### src/rtl/game_stats.sv
`default_nettype none
// ============================================================================
//  Module      : game_stats
//  Description : Round statistics for the falling-line typing game. Tracks
//                elapsed play time (BCD mm:ss), score (BCD, saturating),
//                current and best combo, and the round state shown on the
//                display overlay.
//  Revision    : 1.0 - initial release
// ============================================================================
module game_stats #(
    parameter int SCORE_MAX   = 999,
    parameter int TIME_LIMIT  = 0,
    parameter int BONUS_EVERY = 10
) (
    input  logic        clk,
    input  logic        clk_rst,
    input  logic        tick_1s,
    input  logic        start,
    input  logic        pause,
    input  logic        hit,
    input  logic        miss,
    input  logic        win,
    input  logic        lose,
    output logic [7:0]  min_bcd,
    output logic [7:0]  sec_bcd,
    output logic [11:0] score_bcd,
    output logic [7:0]  combo,
    output logic [7:0]  best_combo,
    output logic        running,
    output logic        timeout,
    output logic        done
);

    // Time limit and score ceiling pre-split into BCD digits so the
    // datapath compares digit-wise without any binary conversion.
    localparam int          c_LIM_MIN       = TIME_LIMIT / 60;
    localparam int          c_LIM_SEC       = TIME_LIMIT % 60;
    localparam logic [15:0] c_LIMIT_BCD     = {4'(c_LIM_MIN / 10), 4'(c_LIM_MIN % 10),
                                               4'(c_LIM_SEC / 10), 4'(c_LIM_SEC % 10)};
    localparam logic [11:0] c_SCORE_MAX_BCD = {4'(SCORE_MAX / 100), 4'((SCORE_MAX / 10) % 10),
                                               4'(SCORE_MAX % 10)};
    // Divisor kept non-zero so the modulo is always legal; the bonus is
    // separately gated off when BONUS_EVERY is 0.
    localparam logic [31:0] c_BONUS_DIV     = (BONUS_EVERY == 0) ? 32'd1 : 32'(BONUS_EVERY);

    typedef enum logic [1:0] {
        S_IDLE   = 2'd0,
        S_RUN    = 2'd1,
        S_PAUSED = 2'd2,
        S_DONE   = 2'd3
    } state_t;

    state_t      r_state;
    state_t      w_state_nxt;
    logic        r_start_q;
    logic [7:0]  r_min;
    logic [7:0]  r_sec;
    logic [11:0] r_score;
    logic [7:0]  r_combo;
    logic [7:0]  r_best;
    logic        r_running;
    logic        r_timeout;
    logic        r_done;

    logic        w_start_rise;
    logic        w_clear;
    logic        w_process;
    logic        w_limit_hit;
    logic [7:0]  w_min_inc;
    logic [7:0]  w_sec_inc;
    logic [7:0]  w_combo_inc;
    logic        w_bonus;
    logic [1:0]  w_score_add;
    logic [12:0] w_score_sum;
    logic [11:0] w_score_nxt;
    logic [7:0]  w_combo_nxt;
    logic [7:0]  w_best_nxt;

    // Adds 0..2 to a 3-digit BCD value; bit 12 is the carry out of the
    // hundreds digit so a wrap past 999 is caught by the saturation check.
    function automatic logic [12:0] bcd3_add(input logic [11:0] v, input logic [1:0] inc);
        logic [4:0] d0;
        logic [4:0] d1;
        logic [4:0] d2;
        logic       c;
        d0 = {1'b0, v[3:0]} + {3'b000, inc};
        c  = (d0 > 5'd9);
        if (c) d0 = d0 - 5'd10;
        d1 = {1'b0, v[7:4]} + {4'b0000, c};
        c  = (d1 > 5'd9);
        if (c) d1 = d1 - 5'd10;
        d2 = {1'b0, v[11:8]} + {4'b0000, c};
        c  = (d2 > 5'd9);
        if (c) d2 = d2 - 5'd10;
        return {c, d2[3:0], d1[3:0], d0[3:0]};
    endfunction

    assign w_start_rise = start & ~r_start_q;

    // BCD mm:ss increment with saturation at 99:59.
    always_comb begin
        w_min_inc = r_min;
        w_sec_inc = r_sec;
        if ((r_min == 8'h99) && (r_sec == 8'h59)) begin
            w_min_inc = r_min;
            w_sec_inc = r_sec;
        end else if (r_sec[3:0] != 4'd9) begin
            w_sec_inc[3:0] = r_sec[3:0] + 4'd1;
        end else begin
            w_sec_inc[3:0] = 4'd0;
            if (r_sec[7:4] != 4'd5) begin
                w_sec_inc[7:4] = r_sec[7:4] + 4'd1;
            end else begin
                w_sec_inc[7:4] = 4'd0;
                if (r_min[3:0] != 4'd9) begin
                    w_min_inc[3:0] = r_min[3:0] + 4'd1;
                end else begin
                    w_min_inc[3:0] = 4'd0;
                    w_min_inc[7:4] = r_min[7:4] + 4'd1;
                end
            end
        end
    end

    assign w_limit_hit = (TIME_LIMIT != 0) && tick_1s && ({w_min_inc, w_sec_inc} == c_LIMIT_BCD);

    // Score/combo update for the current hit/miss pair.
    always_comb begin
        w_combo_inc = (r_combo == 8'hFF) ? 8'hFF : (r_combo + 8'd1);
        w_bonus     = (BONUS_EVERY != 0) && (({24'd0, w_combo_inc} % c_BONUS_DIV) == 32'd0);
        w_score_add = 2'd0;
        w_combo_nxt = r_combo;
        if (hit && !miss) begin
            w_combo_nxt = w_combo_inc;
            w_score_add = w_bonus ? 2'd2 : 2'd1;
        end else if (miss) begin
            w_combo_nxt = 8'd0;
            w_score_add = hit ? 2'd1 : 2'd0;
        end
        w_score_sum = bcd3_add(r_score, w_score_add);
        w_score_nxt = (w_score_sum[12] || (w_score_sum[11:0] > c_SCORE_MAX_BCD))
                      ? c_SCORE_MAX_BCD : w_score_sum[11:0];
        w_best_nxt  = (w_combo_nxt > r_best) ? w_combo_nxt : r_best;
    end

    // Round state transitions; win/lose outrank pause, pause outranks events.
    always_comb begin
        w_state_nxt = r_state;
        w_clear     = 1'b0;
        w_process   = 1'b0;
        case (r_state)
            S_IDLE, S_DONE: begin
                if (w_start_rise) begin
                    w_clear     = 1'b1;
                    w_state_nxt = S_RUN;
                end
            end
            S_RUN: begin
                if (win || lose) begin
                    w_state_nxt = S_DONE;
                end else if (pause) begin
                    w_state_nxt = S_PAUSED;
                end else begin
                    w_process = 1'b1;
                    if (w_limit_hit) w_state_nxt = S_DONE;
                end
            end
            S_PAUSED: begin
                if (win || lose) begin
                    w_state_nxt = S_DONE;
                end else if (!pause) begin
                    w_state_nxt = S_RUN;
                end
            end
            default: w_state_nxt = S_IDLE;
        endcase
    end

    // State register, start edge history and registered status flags.
    always_ff @(posedge clk) begin
        if (clk_rst) begin
            r_state   <= S_IDLE;
            r_start_q <= start;
            r_running <= 1'b0;
            r_done    <= 1'b0;
            r_timeout <= 1'b0;
        end else begin
            r_state   <= w_state_nxt;
            r_start_q <= start;
            r_running <= (w_state_nxt == S_RUN);
            r_done    <= (w_state_nxt == S_DONE);
            r_timeout <= w_process & w_limit_hit;
        end
    end

    // Round counters: cleared on a new round, advanced only while running.
    always_ff @(posedge clk) begin
        if (clk_rst || w_clear) begin
            r_min   <= 8'h00;
            r_sec   <= 8'h00;
            r_score <= 12'h000;
            r_combo <= 8'd0;
            r_best  <= 8'd0;
        end else if (w_process) begin
            if (tick_1s) begin
                r_min <= w_min_inc;
                r_sec <= w_sec_inc;
            end
            r_score <= w_score_nxt;
            r_combo <= w_combo_nxt;
            r_best  <= w_best_nxt;
        end
    end

    assign min_bcd    = r_min;
    assign sec_bcd    = r_sec;
    assign score_bcd  = r_score;
    assign combo      = r_combo;
    assign best_combo = r_best;
    assign running    = r_running;
    assign timeout    = r_timeout;
    assign done       = r_done;

endmodule
`default_nettype wire

### config.mk
export PLATFORM = ihp-sg13g2
export DESIGN_NAME = game_stats
export DESIGN_NICKNAME = d
export VERILOG_FILES = /design/src/rtl/game_stats.sv
export SDC_FILE = /design/constraint.sdc
export NUM_CORES = 1
export LEC_CHECK = 0
export BUFFER_PORTS_ARGS = -buffer_cell sg13g2_buf_2
export CELL_PAD_IN_SITES_DETAIL_PLACEMENT = 1
export CELL_PAD_IN_SITES_GLOBAL_PLACEMENT = 1
export CORE_ASPECT_RATIO = 0.75
export CORE_UTILIZATION = 42
export DETAILED_ROUTE_END_ITERATION = 10
export GPL_TIMING_DRIVEN = 0
export PLACE_DENSITY_LB_ADDON = 0.1
export SYNTH_ARGS = -nofsm -noshare
export SYNTH_HDL_FRONTEND = slang
export SYNTH_SLANG_ARGS = --single-unit
### constraint.sdc
create_clock -name clk -period 1.77 [get_ports clk]
set_input_delay 0 -clock clk [delete_from_list [all_inputs] [get_ports clk]]
set_output_delay 0 -clock clk [all_outputs]
set_load 0.05 [all_outputs]
* Yosys cells after proc, flatten, opt, wreduce, memory -nomap -nowiden *
Index checks and enable logic that the tools add are counted.

storage, ports and cells
  register bits after elaboration = 49
  input bits = 9
  output and inout bits = 47

cells by class
  add/subtract/negate cells = 11
  div/mod/pow operators = 1
  magnitude comparators = 5
  eq/ne operators = 11
  multiplexer cells = 25
  bitwise operators = 6
  reductions and logical operators = 14

operators with widths
  kind                    number
  $logic_not A32 Y1       1
  $mod A8 B4 Y32 const B  1
  $mux W4                 6
  $mux W8                 3
  $add A4 B1 Y4 const B   4
  $eq A8 B8 Y1 const B    2
  $gt A5 B4 Y1 const B    3
  $mux W2                 7
  $gt A12 B12 Y1 const B  1
  $mux W12                1
  $sub A4 B4 Y4 const B   3
  $add A4 B1 Y5           2
  $add A8 B1 Y8 const B   1
  $eq A8 B7 Y1 const B    1
  $gt A8 B8 Y1            1
  $ne A4 B4 Y1 const B    2
  $mux W1                 7
  $eq A2 B2 Y1 const B    3
  $pmux W2 S3             1
  $reduce_and A6 Y1       1
  $add A4 B2 Y5           1
  $not A1 Y1              5
  $reduce_and A5 Y1       1
  $eq A2 B1 Y1 const B    2
  10 further kinds        13

* Logic depth before layout (Yosys ltp) *
Gate-level depths: netlist of the first run.

  depth in word-level cells = 16
  gate-level depth with buffers = 14
  depth with buffers taken out = 10

* Least setup slack after synthesis of the first run *
No wires, ideal clock.

  path kind = register to register
  from = register r_combo[2] (netlist: combo[2])
  to = register r_score[2] (netlist: score_bcd[2])
  library setup time = 0.116 ns
  data arrival time = 1.965 ns
  slack = -0.311 ns
  cell stages (with the launch flop) = 14
  period minus slack after synthesis = 2.081 ns
  path through = dfrbpq_1 > buf_8 > and4_2 > buf_8 > nor2_2 > a21o_1 > a221oi_1 > a221oi_1 > or4_1 > buf_8 > a21oi_2 > mux2_2 > nor4_1 > or2_1

on the way
  cells in the longest elaborated chain, start to end = 16
  elaborated cells between the ends (all ways) = 22
  those cells by class = 7 x add/sub; 1 x div; 4 x order compare; 1 x eq/ne; 7 x mux; 2 x reduce/logical

ends and longest elaborated chain
  what                                                  line    RTL
  start: declaration                                    59      logic [7:0] r_combo;
  start signal: assignment                              210     r_combo <= w_combo_nxt;
  $add A8 B1 Y8 / $eq A8 B8 Y1 (equally long branches)  129     w_combo_inc = (r_combo == 8'hFF) ? 8'hFF : (r_combo + 8'd1);
  $mux W8 *                                             129
  $mod A8 B4 Y32 *                                      130     w_bonus = (BONUS_EVERY != 0) && (({24'd0, w_combo_inc} % c_BONUS_DIV) == 32'd0);
  $logic_not A32 Y1 *                                   130
  $mux W2 *                                             135     w_score_add = w_bonus ? 2'd2 : 2'd1;
  $mux W2 *                                             133     if (hit && !miss) begin
  $add A4 B2 Y5 *                                       86      d0 = {1'b0, v[3:0]} + {3'b000, inc};
  $gt A5 B4 Y1                                          87      c = (d0 > 5'd9);
  $add A4 B1 Y5                                         89      d1 = {1'b0, v[7:4]} + {4'b0000, c};
  $gt A5 B4 Y1                                          90      c = (d1 > 5'd9);
  $add A4 B1 Y5                                         92      d2 = {1'b0, v[11:8]} + {4'b0000, c};
  $sub A4 B4 Y4 / $gt A5 B4 Y1 (equally long branches)  94, 93
  $mux W4                                               94      if (c) d2 = d2 - 5'd10;
  $gt A12 B12 Y1                                        141     w_score_nxt = (w_score_sum[12] || (w_score_sum[11:0] > c_SCORE_MAX_BCD))
  $logic_or A1 B1 Y1                                    141
  $mux W12 *                                            142     ? c_SCORE_MAX_BCD : w_score_sum[11:0];
  end signal: assignment                                209     r_score <= w_score_nxt;
  end: declaration                                      58      logic [11:0] r_score;

Every way passes the cells marked *; elsewhere a longest branch is shown, timed or not.
A chain may end at the register's enable or synchronous reset.

* Worst setup path in the final report of the first run *
  from = register r_combo[2] (netlist: combo[2])
  to = register r_score[9] (netlist: score_bcd[9])

Same word-level chain as after synthesis.

==> run summary, run 1 <==
Metal2 Wirelength - 9704 um
Chip Width - 184.3 um
PortBufs - 53
slowest stage cell, crit path - or4_1
hold depth - 4
worst hold path type - in2reg
Synth warnings - 1
unrepaired setup endpoints after global routing - yes
worst setup margin - -381.8 ps
Taps Inserted - 0
Die ar. - 0.02709 mm^2
total global routing overflow - 0
Place WS - -678.2 ps
Residual DRC - 0
CP Capture Type - flip-flop
fraction of layout cells with a size suffix above 1 - 0.2500
achievable clock frequency - 464.7 MHz
final setup violation count - 19
worst hold slack - 66.64 ps
Layout area overhead - 29.79%
critical path's most frequent cell - nand4_1
ys flop type - dfrbpq_1
Post-DRT Antenna Nets - 0
max-cap viol count - 0
slowest cell delay on critical path - 260 ps
Final Power - 2343 uW
Tot GR Track Use - 0.09161
worst vdd ir - 3.613 mV
RR Startpoint - combo[2]
critical path cell sequence - buf_1, nand4_1, buf_4, buf_4, nor3_2, a22oi_1, nand4_1, nand3b_1, or4_1, buf_8, buf_8, a21oi_2, buf_1, and2_2, nand4_1, a21oi_1
status - complete, but fails checks
Slew headroom - 0.9009
latest clock arrival within the worst-skew pair - 180 ps
Setup CP Type - reg2reg
CP Max Fanout - 8
Root Buffer - buf_8
Yosys cell types - 39
Initial Utilization - 0.4306
critical path arrival - 2210 ps
clock slew at reported path FFs - 30 ps
leakage - 0.4319 uW
max-fanout violation count - 0
DRT iter0 DRCs - 345
final setup TNS - -4995 ps
Tightest Pin Transition - 248.5 ps
clock sinks - 49
row count - 29
vias in the first global route - 4257
Reg2Reg Depth - 16
WP buf/inv - 6
drt pass-1 iters - 4
PwrDens - 257.1 mW/mm^2
sequential area share after synthesis - 0.3418
Synth Cell Area - 0.007024 mm^2
Top delay family on crit path - simple AND/OR/NAND/NOR gates
first-pass GRT wire length - 28360 um
CTS buffer count - 9
Core Region - 0.01631 mm^2
Die Y - 147.0 um
routability cong. - 0.5161
most frequent cells in the layout - 72 x buf_2, 60 x buf_1, 50 x nor2_1, 49 x tiehi, 46 x o21ai_1
Clock Path Buffers - 2
failing checks - negative setup slack
Min-Delay Endpoint - r_state[0]
WL/cell - 26.57 um
worst hold start - pause
Metal3 WL - 8504 um
antenna diode count - 0
average size of a mapped cell - 13.74 um^2
initial antenna violation count - 0
Critical Path Start Type - flip-flop
worst r2r dst - score_bcd[9]
via/cell ratio - 5.935
register bit total from synthesis - 49
Finished Core Util - 0.5588
commonest non-fill, non-tap cell in the layout - buf_2
R2R Setup Slk - -380 ps
IO Count - 56
largest net degree at the start of global routing - 9
via count - 4178
CTS tree - built
post-DP HPWL - 13950 um
Metal4 routed WL - 486 um
Final nets - 708
Syn Inst Count - 511
Final Hold Vio Count - 0
CP required - 1820 ps
Final period util - 1.216
Max Clock Skew - 5.288 ps
H-tree Lvls - 3
fin. max-slew vios - 0
Routed WL - 18700 um
Tmin final - 2152 ps
[cells in the mapped netlist (5+ instances only)]
master | instances | area share
nand3b_1 | 5 | 0.0090
and2_1 | 20 | 0.026
a22oi_1 | 11 | 0.017
inv_1 | 26 | 0.020
a221oi_1 | 18 | 0.037
o21ai_1 | 46 | 0.059
buf_1 | 19 | 0.020
a21o_1 | 6 | 0.011
nor3_1 | 21 | 0.027
nor2b_1 | 11 | 0.014
nand3_1 | 15 | 0.019
nor2_1 | 51 | 0.053
nor4_1 | 6 | 0.0093
nand4_1 | 14 | 0.022
nand2b_1 | 18 | 0.023
xnor2_1 | 12 | 0.025
mux2_1 | 10 | 0.026
or2_1 | 7 | 0.0090
buf_8 | 11 | 0.037
and3_1 | 8 | 0.014
a21oi_1 | 41 | 0.053
buf_4 | 7 | 0.014
dfrbpq_1 | 49 | 0.34
nand2_1 | 39 | 0.040
buf_2 | 7 | 0.0090
[worst max path at each step]
stage               startpoint      endpoint  cells after the start
CTS                   combo[2]  score_bcd[2]                     15
finish                combo[2]  score_bcd[9]                     16
floorplan             combo[3]  score_bcd[2]                     12
global placement      combo[0]  score_bcd[2]                     13
global route          combo[2]  score_bcd[9]                     17
detailed placement    combo[1]  score_bcd[2]                     15
[sequential cells by signal, indices dropped and copies added (netlist names)]
name and cells:
score_bcd 12, best_combo 8, combo 8, min_bcd 8
sec_bcd 8, r_state 2, done 1, r_start_q 1
running 1
[layer usage]
metal | vias to the layer above | track usage | share of wire
Metal4 | 2 | 0 | 0.026
Metal1 | 2148 | - | -
Metal2 | 1920 | 0.2238 | 0.52
Metal5 | - | 0 | 0.00053
Metal3 | 108 | 0.1501 | 0.45
[through the flow]
step | cell area [um^2] | cells
2_1_floorplan | 7405 | 559
3_3_place_gp | 7885 | 612
3_5_place_dp | 8096 | 641
4_1_cts | 8809 | 692
5_1_grt | 9116 | 704
6_report | 9116 | 704
[tightest hold or removal path, delay by kind of cell]
| family | cells | cell delay (ps) |
|---|---|---|
| and+or+nand+nor | 2 | 100 |
| buffers and inverters | 1 | 70 |
| AOI/OAI and AO/OA | 1 | 50 |
[cells by family (layout without fill, tap and decap cells)]
| logic type | count (synthesis) | in the layout | synth area share |
|---|---|---|---|
| buffers and inverters | 74 | 219 | 0.1044 |
| and+or+nand+nor | 236 | 236 | 0.3105 |
| xor gates and xnor gates | 15 | 15 | 0.03100 |
| DFF | 49 | 49 | 0.3418 |
| muxes | 11 | 11 | 0.02868 |
| AOI/OAI and AO/OA | 124 | 124 | 0.1816 |
| other | 2 | 50 | 0.002067 |
[repair_timing]
action	in CTS	in global routing
hold endpoints to repair	5	0
gates resized for setup	48	39
setup buffers	36	17
hold buffers	2	0
pin swaps	22	38
setup endpoints to repair	32	38
gates cloned	0	0
[power by group]
group	total (uW)	switching [uW]	internal, uW
clock network	693	306	386
registers	1520	3.56	1510
logic	135	92.7	41.8
[cell type report]
cell class | instances | area [um^2]
plain buffers | 38 | 500.8
clock buffers | 9 | 212.3
clock inverters | 7 | 38.10
fillers | 1188 | 7196
inverters | 30 | 170.6
multi-input cells | 386 | 4003
flip-flops and latches | 49 | 2417
tie cells | 50 | 362.9
repair buffers | 135 | 1412
Note: power is estimated with default switching activity, not from simulation.
==> run 2, diff against run 1 <==
--- a/config.mk
+++ b/config.mk
@@ -11,7 +11,6 @@
 export CORE_ASPECT_RATIO = 0.75
 export CORE_UTILIZATION = 42
 export DETAILED_ROUTE_END_ITERATION = 10
-export GPL_TIMING_DRIVEN = 0
 export PLACE_DENSITY_LB_ADDON = 0.1
 export SYNTH_ARGS = -nofsm -noshare
 export SYNTH_HDL_FRONTEND = slang
==> run summary, run 2 (same netlist as run 1, synthesis figures left out) <==
status - complete, but fails checks
failing checks - negative setup slack
Final nets - 727
latest clock arrival within the worst-skew pair - 180 ps
initial antenna violation count - 0
Slew headroom - 0.8487
Critical Path Start Type - flip-flop
Die Y - 147.0 um
Die ar. - 0.02709 mm^2
Tightest Pin Transition - 379.3 ps
achievable clock frequency - 495.2 MHz
Routed WL - 17780 um
Chip Width - 184.3 um
first-pass GRT wire length - 27990 um
Top delay family on crit path - simple AND/OR/NAND/NOR gates
Root Buffer - buf_8
WP buf/inv - 3
PortBufs - 54
DRT iter0 DRCs - 282
WL/cell - 24.60 um
slowest cell delay on critical path - 210 ps
final setup violation count - 19
drt pass-1 iters - 4
via count - 4166
via/cell ratio - 5.762
fraction of layout cells with a size suffix above 1 - 0.1798
Place WS - -241.9 ps
Final Power - 2335 uW
Layout area overhead - 25.11%
post-DP HPWL - 14210 um
vias in the first global route - 4277
slowest stage cell, crit path - dfrbpq_2
row count - 29
antenna diode count - 0
fin. max-slew vios - 0
Max Clock Skew - 4.099 ps
Initial Utilization - 0.4306
worst setup margin - -249.5 ps
largest net degree at the start of global routing - 9
Residual DRC - 0
CP Max Fanout - 8
critical path's most frequent cell - a221oi_1
H-tree Lvls - 3
Final Hold Vio Count - 0
CTS buffer count - 9
critical path cell sequence - nand4_1, buf_4, nor3_2, buf_2, a221oi_1, a221oi_1, nand3b_1, or4_1, buf_1, a21oi_2, o21ai_1, nand3_1, a221oi_1
Post-DRT Antenna Nets - 0
clock sinks - 49
Tot GR Track Use - 0.08869
CP Capture Type - flip-flop
final setup TNS - -2936 ps
commonest non-fill, non-tap cell in the layout - buf_1
Fillers - 1245
worst hold path type - in2reg
Taps Inserted - 0
CTS tree - built
routability cong. - 0.4947
Final period util - 1.141
CP required - 1800 ps
critical path arrival - 2050 ps
most frequent cells in the layout - 109 x buf_1, 72 x buf_2, 50 x nor2_1, 49 x tiehi, 46 x o21ai_1
unrepaired setup endpoints after global routing - yes
leakage - 0.4303 uW
PwrDens - 265.7 mW/mm^2
IO Count - 56
max-fanout violation count - 0
worst hold slack - 73.56 ps
Core Region - 0.01631 mm^2
max reg flops - 12
worst vdd ir - 2.843 mV
Tmin final - 2019 ps
Setup CP Type - reg2reg
total global routing overflow - 0
max-cap viol count - 0
Clock Path Buffers - 2
clock slew at reported path FFs - 30 ps
## run 2: power breakdown
part / total [uW] / internal [uW] / switching, uW
clock: 695 / 387 / 308
combinational: 121 / 37.3 / 84.0
sequential: 1520 / 1510 / 7.05
## run 2: worst min-delay path: cells and delay by family
kind	cells	cell delay [ps]
and+or+nand+nor	2	100
buffers and inverters	1	70
AOI/OAI and AO/OA	1	50
## run 2: path summary, 6_finish.rpt
| path | startpoint | to | slack, ps | cells after the start |
|---|---|---|---|---|
| max reg2reg | combo[0] | score_bcd[5] | -250 | 13 |
| min reg2reg | best_combo[7] | best_combo[7] | 320 | 2 |
| min | pause | r_state[0] | 70 | 4 |
| max | combo[0] | score_bcd[5] | -250 | 13 |
## run 2: cell type report
cell class              instances  area (um^2)  area share
multi-input cells             386         3926      0.4468
flip-flops and latches         49         2415      0.2748
repair buffers                192         1662      0.1891
tie cells                      50        362.9     0.04130
clock buffers                   9        212.3     0.02416
inverters                      30        170.6     0.01941
clock inverters                 7        38.10    0.004336
## run 2: what timing repair did
action                                  CTS  global route
setup buffers                             6            18
endpoints found under the hold margin     5             0
gates resized for setup                  12            14
endpoints found under the setup margin   19            24
hold buffers                              2             0
pin swaps                                20            17
## run 2: stage by stage
step                      area (um^2)  instances  utilization
after floorplan                  7405        559            -
after global placement           8228        681       0.5044
after detailed placement         8228        681       0.5044
after CTS                        8591        705       0.5267
after global routing             8787        723       0.5387
final                            8787        723       0.5387
## run 2: per-layer routing
layer / global-route usage / vias up / wire length (um)
Metal2: 0.2208 / 1890 / 9268
Metal4: 0.0008307 / 0 / 528
Metal3: 0.1415 / 92 / 7986
Metal5: 0 / - / 0
Metal1: - / 2184 / -
==> run 3, diff against run 2 <==
==> constraint.sdc (replaced) <==
create_clock -name clk -period 1.77 [get_ports clk]
set_input_delay 0.4425 -clock clk [delete_from_list [all_inputs] [get_ports clk]]
set_output_delay 0.4425 -clock clk [all_outputs]
set_load 0.05 [all_outputs]
==> run summary, run 3 (same netlist as run 1, synthesis figures left out) <==
Metal2 Wirelength - 9813 um
status - complete, but fails checks
Final Power - 2328 uW
Routed WL - 18170 um
switching fraction of total power - 0.1690
worst vdd ir - 2.823 mV
initial antenna violation count - 0
commonest non-fill, non-tap cell in the layout - buf_1
PortBufs - 54
Setup CP Type - reg2reg
WL/cell - 24.39 um
clock sinks - 49
post-DP HPWL - 14230 um
critical path arrival - 2070 ps
Metal4 routed WL - 400 um
Reg2Reg Depth - 13
Core Region - 0.01631 mm^2
Initial Utilization - 0.4306
RR Startpoint - combo[0]
Max Clock Skew - 3.965 ps
Top delay family on crit path - compound AO/OA/AOI/OAI gates
Root Buffer - buf_8
CP required - 1820 ps
Final Hold Vio Count - 0
slowest stage cell, crit path - and4_2
R2R Setup Slk - -250 ps
power share of the clock group - 0.296
Layout Cells excl Fill - 745
Clock Path Buffers - 2
total global routing overflow - 0
most frequent cells in the layout - 121 x buf_1, 81 x buf_2, 50 x nor2_1, 49 x tiehi, 46 x o21ai_1
via count - 4250
via/cell ratio - 5.705
failing checks - negative setup slack
worst setup margin - -249.0 ps
Die ar. - 0.02709 mm^2
routability cong. - 0.4797
largest net degree at the start of global routing - 9
vias in the first global route - 4601
Die Y - 147.0 um
Residual DRC - 0
Final nets - 749
PwrDens - 258.0 mW/mm^2
row count - 29
top routing layer in use - Metal4
fin. max-slew vios - 0
achievable clock frequency - 495.3 MHz
slowest cell delay on critical path - 220 ps
clock slew at reported path FFs - 30 ps
sequential share of power - 0.652
Post-DRT Antenna Nets - 0
Gate power share - 0.051
antenna diode count - 0
H-tree Lvls - 3
CTS buffer count - 9
fraction of layout cells with a size suffix above 1 - 0.1960
Final period util - 1.141
CP Capture Type - flip-flop
Metal3 WL - 7954 um
max-fanout violation count - 0
unrepaired setup endpoints after global routing - yes
worst hold path type - reg2reg
CP Max Fanout - 6
Cells after DPL - 705
P_int - 1934 uW
leakage - 0.4177 uW
Tightest Pin Transition - 273.6 ps
CTS tree - built
WP buf/inv - 3
first-pass GRT wire length - 28610 um
Layout area overhead - 28.47%
DRT iter0 DRCs - 265
Tot GR Track Use - 0.08993
Chip Width - 184.3 um
critical path cell sequence - and4_2, buf_2, nor2_2, a21o_1, a221oi_1, a221oi_1, or4_1, buf_8, o21ai_1, buf_2, xnor2_1, mux2_1, o21ai_1
worst r2r dst - score_bcd[6]
Tmin final - 2019 ps
Slew headroom - 0.8909
Critical Path Start Type - flip-flop
Taps Inserted - 0
P_sw - 393.2 uW
max reg flops - 12
hold depth - 2
worst hold start - score_bcd[4]
hold_buf cts - 0
latest clock arrival within the worst-skew pair - 180 ps
Min-Delay Endpoint - score_bcd[4]
final setup violation count - 19
max-cap viol count - 0
drt pass-1 iters - 5
Fillers - 1236
IO Count - 56
==> run 3: what timing repair did <==
action                     in CTS  in global routing
cloned                          0                  0
setup endpoints to repair      19                 19
pin swaps                      25                 25
resized for setup              18                 17
setup buffers                  17                 10
==> run 3: worst max path at each step <==
stage	slack, ps	cells after the start	endpoint	from
6_report	-250	13	score_bcd[6]	combo[0]
5_1_grt	-380	13	score_bcd[7]	combo[0]
4_1_cts	-190	11	score_bcd[6]	combo[0]
3_5_place_dp	-190	11	score_bcd[6]	combo[2]
3_3_place_gp	-150	12	best_combo[3]	hit
2_1_floorplan	-140	12	score_bcd[2]	combo[3]
==> run 3: layout make-up <==
cell class,count,area [um^2],area share
clock buffers,9,212.3,0.02353
clock inverters,7,38.10,0.004223
inverters,30,170.6,0.01890
multi-input cells,386,3955,0.4384
flip-flops and latches,49,2415,0.2676
tie cells,50,362.9,0.04022
repair buffers,214,1869,0.2071
==> run 3: power groups by stage <==
stage | clock network (uW) | logic (uW) | registers [uW]
3_3_place_gp | 0 | 112 | 1530
3_5_place_dp | 0 | 116 | 1530
4_1_cts | 704 | 116 | 1520
5_1_grt | 750 | 135 | 1520
2_1_floorplan | 0 | 72.3 | 1540
6_report | 690 | 119 | 1520
==> run 3: worst reg2reg max path: stages, from the launching register on <==
cell	delay, ps
dfrbpq_2	210
and4_2	220
buf_2	130
nor2_2	50
a21o_1	120
a221oi_1	210
a221oi_1	90
or4_1	220
buf_8	110
o21ai_1	130
buf_2	130
xnor2_1	70
mux2_1	120
o21ai_1	90
==> run 3: layer usage <==
layer,global-route usage,vias to the layer above
Metal1,-,2231
Metal2,0.2216,1944
Metal3,0.1459,75
Metal4,0,0
Metal5,0,-
==> run 3: stage by stage <==
stage / setup slack, ps / TNS, ps / cell area (um^2) / utilization / hold slack, ps
finish: -249.0 / -2975 / 9023 / 0.5532 / 338.2
floorplan: -135.8 / -754.5 / 7428 / - / 297.3
CTS: -185.4 / -1766 / 8856 / 0.5429 / 330.1
global route: -377.6 / -5306 / 9023 / 0.5532 / 339.5
global placement: -145.8 / -2133 / 8444 / 0.5177 / 313.4
detailed placement: -191.6 / -3046 / 8444 / 0.5177 / 326.1
